$ cat config.mk
export PLATFORM = ihp-sg13g2
export DESIGN_NAME = extend_lane_arbiter
export DESIGN_NICKNAME = d
export VERILOG_FILES = /design/src/rtl/replacer_pkg.sv /design/src/rtl/extend_lane_arbiter.sv
export SDC_FILE = /design/constraint.sdc
export NUM_CORES = 1
export LEC_CHECK = 0
export CORE_MARGIN = 20
export CORE_UTILIZATION = 55
export CTS_CLUSTER_DIAMETER = 30
export DETAILED_ROUTE_END_ITERATION = 10
export DONT_BUFFER_PORTS = 1
export HOLD_SLACK_MARGIN = 0.06
export PLACE_DENSITY = 0.73
export SLEW_MARGIN = 20
export SYNTH_ARGS = -nofsm -noshare
export SYNTH_HDL_FRONTEND = slang
export SYNTH_SLANG_ARGS = --single-unit
$ cat constraint.sdc
create_clock -name clk -period 1.1 [get_ports clk]
set_input_delay 0.22 -clock clk [delete_from_list [all_inputs] [get_ports clk]]
set_output_delay 0.22 -clock clk [all_outputs]
set_load 0.1 [all_outputs]
$ cat src/rtl/replacer_pkg.sv
// Shared types and helpers for the replacer expansion path: arbiter state
// encoding, default data width and the round-robin lane search.
package replacer_pkg;

    localparam int DEF_DW    = 8;
    localparam int MAX_LANES = 8;

    typedef enum logic [1:0] {
        IDLE  = 2'd0,
        GRANT = 2'd1,
        DRAIN = 2'd2
    } arb_state_t;

    // First requesting lane strictly after 'last' in circular order; returns
    // 'last' itself when nothing is requesting. Scanning from the far end lets
    // the nearest requester overwrite the farther ones.
    function automatic logic [2:0] rr_next(input logic [MAX_LANES-1:0] req,
                                           input logic [2:0]           last,
                                           input int                   lanes);
        logic [2:0] sel;
        int         idx;
        sel = last;
        for (int i = MAX_LANES; i >= 1; i--) begin
            if (i <= lanes) begin
                idx = (int'(last) + i) % lanes;
                if (req[idx]) sel = 3'(idx);
            end
        end
        return sel;
    endfunction

endpackage

$ cat src/rtl/extend_lane_arbiter.sv
// Round-robin packet arbiter sharing one output FIFO between replacer lanes.
// Valid/ready: a lane may write only while its lane_afull is low, plus DRAIN cycles of slack.
module extend_lane_arbiter #(
    parameter int LANES = 4,
    parameter int DW    = replacer_pkg::DEF_DW,
    parameter int DRAIN = 2
) (
    input  logic                     clk,
    input  logic                     clk_en,
    input  logic                     rst,
    input  logic [LANES-1:0]         lane_req,
    input  logic [LANES*DW-1:0]      lane_data,
    input  logic [LANES-1:0]         lane_wr,
    input  logic [LANES-1:0]         lane_last,
    output logic [LANES-1:0]         lane_afull,
    input  logic                     out_afull,
    output logic [DW-1:0]            data_out,
    output logic                     data_wr,
    output logic                     last_out,
    output logic [$clog2(LANES)-1:0] grant_id,
    output logic                     err,
    output logic [1:0]               state
);

    localparam int GW = $clog2(LANES);

    replacer_pkg::arb_state_t st;
    logic [2:0]                       drain_cnt;
    logic [replacer_pkg::MAX_LANES-1:0] req_ext;
    logic [2:0]                       last_ext;
    logic [2:0]                       next_id;
    logic [LANES-1:0]                 own;
    logic                             active;
    logic                             g_wr;
    logic                             g_last;
    logic [DW-1:0]                    g_data;
    logic                             stray;
    logic                             bad_last;
    logic                             accept;

    assign state = st;

    always_comb begin
        req_ext                = '0;
        req_ext[LANES-1:0]     = lane_req;
        last_ext               = '0;
        last_ext[GW-1:0]       = grant_id;
        next_id                = replacer_pkg::rr_next(req_ext, last_ext, LANES);
    end

    always_comb begin
        own           = '0;
        own[grant_id] = 1'b1;
        active        = (st == replacer_pkg::GRANT) || (st == replacer_pkg::DRAIN);
        g_wr          = lane_wr[grant_id];
        g_last        = lane_last[grant_id];
        g_data        = lane_data[grant_id*DW +: DW];
        // Outside a grant every write is stray; inside, only the owner may write.
        stray         = active ? |(lane_wr & ~own) : |lane_wr;
        bad_last      = (st == replacer_pkg::DRAIN) && g_wr && g_last;
        accept        = active && g_wr && !bad_last;
    end

    always_comb begin
        lane_afull = '1;
        if (st == replacer_pkg::GRANT) lane_afull[grant_id] = out_afull;
    end

    always_ff @(posedge clk) begin
        if (rst) begin
            st        <= replacer_pkg::IDLE;
            grant_id  <= GW'(LANES - 1);
            drain_cnt <= '0;
            data_out  <= '0;
            data_wr   <= 1'b0;
            last_out  <= 1'b0;
            err       <= 1'b0;
        end else if (!clk_en) begin
            data_wr  <= 1'b0;
            last_out <= 1'b0;
        end else begin
            data_wr  <= 1'b0;
            last_out <= 1'b0;
            if (accept) begin
                data_out <= g_data;
                data_wr  <= 1'b1;
                last_out <= g_last;
            end
            if (stray || bad_last) err <= 1'b1;

            case (st)
                replacer_pkg::IDLE: begin
                    if (|lane_req) begin
                        grant_id <= next_id[GW-1:0];
                        st       <= replacer_pkg::GRANT;
                    end
                end
                replacer_pkg::GRANT: begin
                    if (g_wr && g_last) begin
                        drain_cnt <= 3'(DRAIN);
                        st        <= replacer_pkg::DRAIN;
                    end
                end
                replacer_pkg::DRAIN: begin
                    if (drain_cnt == 3'd1) st <= replacer_pkg::IDLE;
                    else drain_cnt <= drain_cnt - 3'd1;
                end
                default: st <= replacer_pkg::IDLE;
            endcase
        end
    end

endmodule
==> results.md, run 1 <==
* Nets at 255
* Row cnt at 16
* Prevailing post-synth register cell: dfrbpq_1
* Number of H-tree levels at 2
* Mapped Avg Cell Area at 16.6 µm²
* Slew Limit Fails at 0
* Largest net degree at the start of global routing at 20
* Unrepaired setup endpoints after global routing: yes
* Total wire length at 6020 µm
* Pwr dens at 564 mW/mm²
* Drt pass-1 iters at 4
* CP peak stage delay at 0.24 ns
* FILL cells at 154
* Post-route insts no fill at 208
* Delay-heaviest family, CP: buffers and inverters
* Most frequent CP cell: buf_8
* Final Cycle Share at 105%
* Antenna violations before repair at 0
* Placed insts at 185
* Worst Path Required at 1.19 ns
* DR vias/cell at 6.02
* GRT overflow at 0
* Detailed Route Iter0 Violations at 104
* Register area at 889 µm²
* Tapcell Cnt at 0
* Die width at 106 µm
* Final min period at 1.16 ns
* Pleak at 76.8 nW
* Commonest cells after routing, fill and taps aside: 22 x buf_2, 18 x tiehi, 16 x nand2b_1, 16 x a21oi_1, 15 x buf_1
* Critical path class: reg2reg
* Die footprint at 0.0112 mm²
* Routed Antenna Nets at 0
* Antenna Cells at 0
* Failing checks: setup timing
* Setup-failing EPs final at 14
* Post-synthesis register bit count at 18
* Final Hold Vio Count at 0
* CTS root buf: buf_2
* Final WS setup at -0.0591 ns
* CP Launch Type: flip-flop
* Tightest Pin Transition at 0.420 ns
* TritonCTS clock tree: built
* Number of global-route vias before repair at 1223
* Slowest cell on the critical path: mux4_1
* Footprint of the multi-input gates at 0.00144 mm²
* GRT Overall Usage at 7.41%
* Hold Path Class: in2reg
* Place WS at -0.0566 ns
* DRC errors left at 0
* Worst EP arrival at 1.25 ns
* Max-capacitance violation count at 0
* Worst slew margin at 83.3%
* Worst-path fanout max at 6
* Initial Util at 60.4%
* Yosys warning total at 1
* CORE AREA at 0.00398 mm²
* Clock Latency Late Sink at 0.20 ns
* Run status: finished, violations left
* CP cell instances: mux4_1 -> o21ai_1 -> nand3_1 -> buf_4 -> buf_8 -> buf_8 -> nor2_2 -> and2_1
* Max-fanout violation count at 0
* CP Buf/Inv Count at 3
* Vias at 1253
* CTS max path bufs at 2
* Synth unique cells at 26
* Peak supply drop at 4350 µV
* Gate Count Post-Synth at 145
* First-pass GRT wire length at 8750 µm
* DP HPWL at 4660 µm
* Wire per inst at 29.0 µm
* Total power at 1.79 mW
* Sink Count at 18
* Area grow syn2layout at 32.6%
* PortBufs at 0
* Sequential share of the synthesized area at 36.7%
* F_max at 863 MHz
* Util after Layout at 80.0%
* Die Ht at 106 µm
* Clk pin slew, worst setup/hold paths at 0.08 ns
* CTS buffer count at 5
* CP endpoint kind: flip-flop
* Skew final at 0.0115 ns
* Share of layout cells above drive strength 1 at 30.8%
* # IOs at 67
* Most common cell after layout, fill and taps aside: buf_2
* Post-Syn Area at 0.00240 mm²
* GP Congestion at 0.617
report_power, final:
part	switching, mW	internal [mW]
sequential	0.0308	0.922
combinational	0.294	0.284
clock	0.158	0.106
metal layers:
metal	global-route usage, %	vias up	routed length, µm
Metal1	-	649	-
Metal2	22.3	551	3660
Metal3	9.12	51	2110
Metal4	0	2	247
Metal5	0	-	14
synthesized netlist by cell type, types with 2 or more instances:
cell / instances / area share, %
nor2_1: 14 / 4.2
nor3_1: 3 / 1.1
nand2_1: 11 / 3.3
nand2b_1: 17 / 6.4
inv_1: 4 / 0.91
a21oi_2: 2 / 1.2
nand3_1: 6 / 2.3
dfrbpq_1: 18 / 37
a21o_1: 3 / 1.6
o21ai_1: 6 / 2.3
buf_8: 2 / 2.0
nor2b_1: 7 / 2.6
a221oi_1: 3 / 1.8
a21oi_1: 20 / 7.6
mux2_1: 2 / 1.5
mux4_1: 10 / 16
or2_1: 3 / 1.1
buf_4: 6 / 3.6
layout make-up:
| class | count | area share [%] |
|---|---|---|
| multi-input cells | 113 | 45.1 |
| flip-flops and latches | 18 | 27.9 |
| repair buffers | 47 | 20.2 |
| tie cells | 18 | 4.10 |
| clock buffers | 6 | 1.65 |
| inverters | 4 | 0.684 |
| clock inverters | 2 | 0.342 |
sequential cells by signal, summed over array words and instances, names as in the netlist:
name	cells
data_out	8
drain_cnt	3
grant_id	2
state	2
data_wr	1
err	1
last_out	1
final timing paths:
check                                               from                  endpoint  slack [ns]  depth (start not counted)
worst max register to register  grant_id[0]$_SDFFE_PP1P_       last_out$_SDFF_PP0_       -0.06                          8
worst max-delay path            grant_id[0]$_SDFFE_PP1P_       last_out$_SDFF_PP0_       -0.06                          8
worst min-delay path                                 rst  data_out[5]$_SDFFE_PP0P_        0.08                          1
worst min register to register  data_out[6]$_SDFFE_PP0P_  data_out[6]$_SDFFE_PP0P_        0.30                          2
kinds of logic (layout without fill, tap and decap cells):
family                 count (synthesis)  count (layout)  synth area share (%)
other                                  1              18                 0.302
DFF                                   18              18                  36.7
buffers and inverters                 13              59                  7.11
AOI/OAI and AO/OA                     35              35                  14.9
and+or+nand+nor                       66              66                  23.6
muxes                                 12              12                  17.4
through the flow:
stage	cell area, µm²	TNS [ns]	hold slack [ns]
3_3_place_gp	2740	-0.0154	0.274
3_5_place_dp	2740	-0.375	0.281
6_report	3180	-0.304	0.0764
2_1_floorplan	2600	-2.60	0.306
4_1_cts	3030	-0.656	0.0617
5_1_grt	3180	-1.21	0.0589
repair_timing:
action / 4_1_cts / 5_1_grt
setup buffers: 11 / 4
endpoints found under the hold margin: 0 / 4
cloned: 0 / 0
resized for setup: 17 / 19
hold buffers: 0 / 1
pin swaps: 11 / 11
endpoints found under the setup margin: 14 / 23
(Power assumes the default switching activity.)
==> run 2, diff against run 1 <==
CORE_UTILIZATION = 25   (was 55)
PLACE_DENSITY = 0.38   (was 0.73)
==> results.md, run 2 (synthesized netlist as in run 1, its figures left out) <==
* CORE AREA at 0.00921 mm² (was 0.00398 mm²)
* Drt pass-1 iters at 4 (unchanged)
* DR vias/cell at 5.62 (was 6.02)
* Sink Count at 18 (unchanged)
* CP Launch Type: flip-flop (unchanged)
* Area grow syn2layout at 29.3% (was 32.6%)
* Final WS setup at -0.0867 ns (was -0.0591 ns)
* Setup TNS at -0.320 ns (was -0.304 ns)
* DRC errors left at 0 (unchanged)
* Die Ht at 138 µm (was 106 µm)
* Critical path class: reg2reg (unchanged)
* Register area at 889 µm² (unchanged)
* Skew final at 0.00720 ns (was 0.0115 ns)
* Die footprint at 0.0190 mm² (was 0.0112 mm²)
* Final Hold Vio Count at 0 (unchanged)
* Footprint of the multi-input gates at 0.00140 mm² (was 0.00144 mm²)
* Max-capacitance violation count at 0 (unchanged)
* GP Congestion at 0.577 (was 0.617)
* Antenna Cells at 0 (unchanged)
* Worst EP arrival at 1.25 ns (about the same)
* Commonest cells after routing, fill and taps aside: 18 x a21oi_1, 18 x tiehi, 17 x buf_1, 17 x buf_2, 16 x nand2b_1 (was 22 x buf_2, 18 x tiehi, 16 x nand2b_1, 16 x a21oi_1, 15 x buf_1)
* Metal3 usage at 7.95% (was 9.12%)
* Slew Limit Fails at 0 (unchanged)
* Final Cycle Share at 108% (was 105%)
* Max-fanout violation count at 0 (unchanged)
* GRT Overall Usage at 4.54% (was 7.41%)
* Combinational Power Share at 30.1% (was 32.2%)
* Vias at 1164 (was 1253)
* Clk pin slew, worst setup/hold paths at 0.05 ns (was 0.08 ns)
* Wire per inst at 30.5 µm (was 29.0 µm)
* Design area at 0.00310 mm² (was 0.00318 mm²)
* GR peak layer: Metal2 (unchanged)
* Unrepaired setup endpoints after global routing: yes (unchanged)
* Die width at 138 µm (was 106 µm)
* Util after Layout at 33.7% (was 80.0%)
* Hold Path Class: in2reg (unchanged)
* Largest net degree at the start of global routing at 20 (unchanged)
* Metal2 Track Usage GR at 10.4% (was 22.3%)
* Run status: finished, violations left (unchanged)
* Worst slew margin at 83.3% (about the same)
* Row cnt at 25 (was 16)
* Max FFs per register at 8 (unchanged)
* First-pass GRT wire length at 9280 µm (was 8750 µm)
* Placed insts at 187 (was 185)
* DP HPWL at 5100 µm (was 4660 µm)
* Place WS at -0.0857 ns (was -0.0566 ns)
* Detailed Route Iter0 Violations at 64 (was 104)
* Number of H-tree levels at 2 (unchanged)
* Worst Path Required at 1.17 ns (was 1.19 ns)
* Tapcell Cnt at 0 (unchanged)
* Internal at 1.38 mW (was 1.31 mW)
* GRT overflow at 0 (unchanged)
* Initial Util at 26.1% (was 60.4%)
* Pwr dens at 603 mW/mm² (was 564 mW/mm²)
* Share of layout cells above drive strength 1 at 27.1% (was 30.8%)
* Peak supply drop at 2460 µV (was 4350 µV)
* Pleak at 394 nW (was 76.8 nW)
* CTS buffer count at 5 (unchanged)
* Net switching fraction of the power at 26.4% (was 26.8%)
* Tightest Pin Transition at 0.418 ns (was 0.420 ns)
* WHS at 0.0790 ns (was 0.0764 ns)
* Setup-failing EPs final at 12 (was 14)
* Nets at 254 (was 255)
* CTS root buf: buf_4 (was buf_2)
* Antenna violations before repair at 0 (unchanged)
* Final min period at 1.19 ns (was 1.16 ns)
* Worst-path fanout max at 5 (was 6)
* Number of global-route vias before repair at 1269 (was 1223)
* Psw at 0.494 mW (was 0.482 mW)
* Failing checks: setup timing (unchanged)
* F_max at 843 MHz (was 863 MHz)
* Clock power frac at 18.8% (was 14.7%)
* Hold-fix buffer count after cts at 0 (unchanged)
* Total wire length at 6310 µm (was 6020 µm)
* Clock Latency Late Sink at 0.19 ns (was 0.20 ns)
* DP Area at 0.00276 mm² (was 0.00274 mm²)
* CP endpoint kind: flip-flop (unchanged)
* Post-route insts no fill at 207 (was 208)
* Metal4 usage in global routing at 0% (unchanged)
* Top Registers: data_out x8, drain_cnt x3 (unchanged)
* Largest reg by FF count: data_out (unchanged)
* Total power at 1.87 mW (was 1.79 mW)
* TritonCTS clock tree: built (unchanged)
* PortBufs at 0 (unchanged)
* # IOs at 67 (unchanged)
* Sequential Power Share at 51.1% (was 53.1%)
* CTS max path bufs at 2 (unchanged)
* Routed Antenna Nets at 0 (unchanged)
* FILL cells at 630 (was 154)
[run 2: cell types whose count changed in the layout (fill, tap and decap cells not counted), sizes merged]
cell,before,now
dlygate4sd3,1,0
[run 2: layout make-up]
| cell class | instances | share of cell area, % |
|---|---|---|
| clock buffers | 6 | 2.57 |
| clock inverters | 2 | 0.351 |
| inverters | 4 | 0.701 |
| multi-input cells | 113 | 45.2 |
| flip-flops and latches | 18 | 28.6 |
| tie cells | 18 | 4.21 |
| repair buffers | 46 | 18.3 |
[run 2: final timing paths]
check / from / end / slack (ns) / cells past startpoint
hold reg to reg: data_out[2]$_SDFFE_PP0P_ / data_out[2]$_SDFFE_PP0P_ / 0.30 / 2
setup reg to reg: grant_id[0]$_SDFFE_PP1P_ / grant_id[0]$_SDFFE_PP1P_ / -0.09 / 7
hold / removal: rst / data_out[5]$_SDFFE_PP0P_ / 0.08 / 1
setup / recovery: grant_id[0]$_SDFFE_PP1P_ / grant_id[0]$_SDFFE_PP1P_ / -0.09 / 7
[run 2: worst max-delay path, cell delays in order, from the launching register on]
cell	delay (ns)
dfrbpq_2	0.21
buf_1	0.09
buf_8	0.08
mux2_1	0.13
o21ai_1	0.06
a221oi_1	0.17
nor2b_2	0.15
mux2_1	0.18
[run 2: per-layer routing]
layer	routed length (µm)	up-vias	share of wire, %
Metal3	3000	4	48
Metal4	11	0	0.17
Metal5	0	-	0
Metal2	3300	515	52
Metal1	-	645	-
[run 2: power by group through the flow]
stage | clock, mW | sequential [mW] | combinational (mW)
floorplan | 0 | 1.07 | 0.314
global placement | 0 | 0.972 | 0.468
detailed placement | 0 | 0.974 | 0.472
CTS | 0.365 | 0.955 | 0.532
global route | 0.399 | 0.959 | 0.598
finish | 0.353 | 0.957 | 0.563
[run 2: repair_timing]
| action | in CTS | in global routing |
|---|---|---|
| endpoints found under the setup margin | 15 | 19 |
| pin swaps | 11 | 7 |
| setup buffers | 11 | 1 |
| gates resized for setup | 13 | 12 |
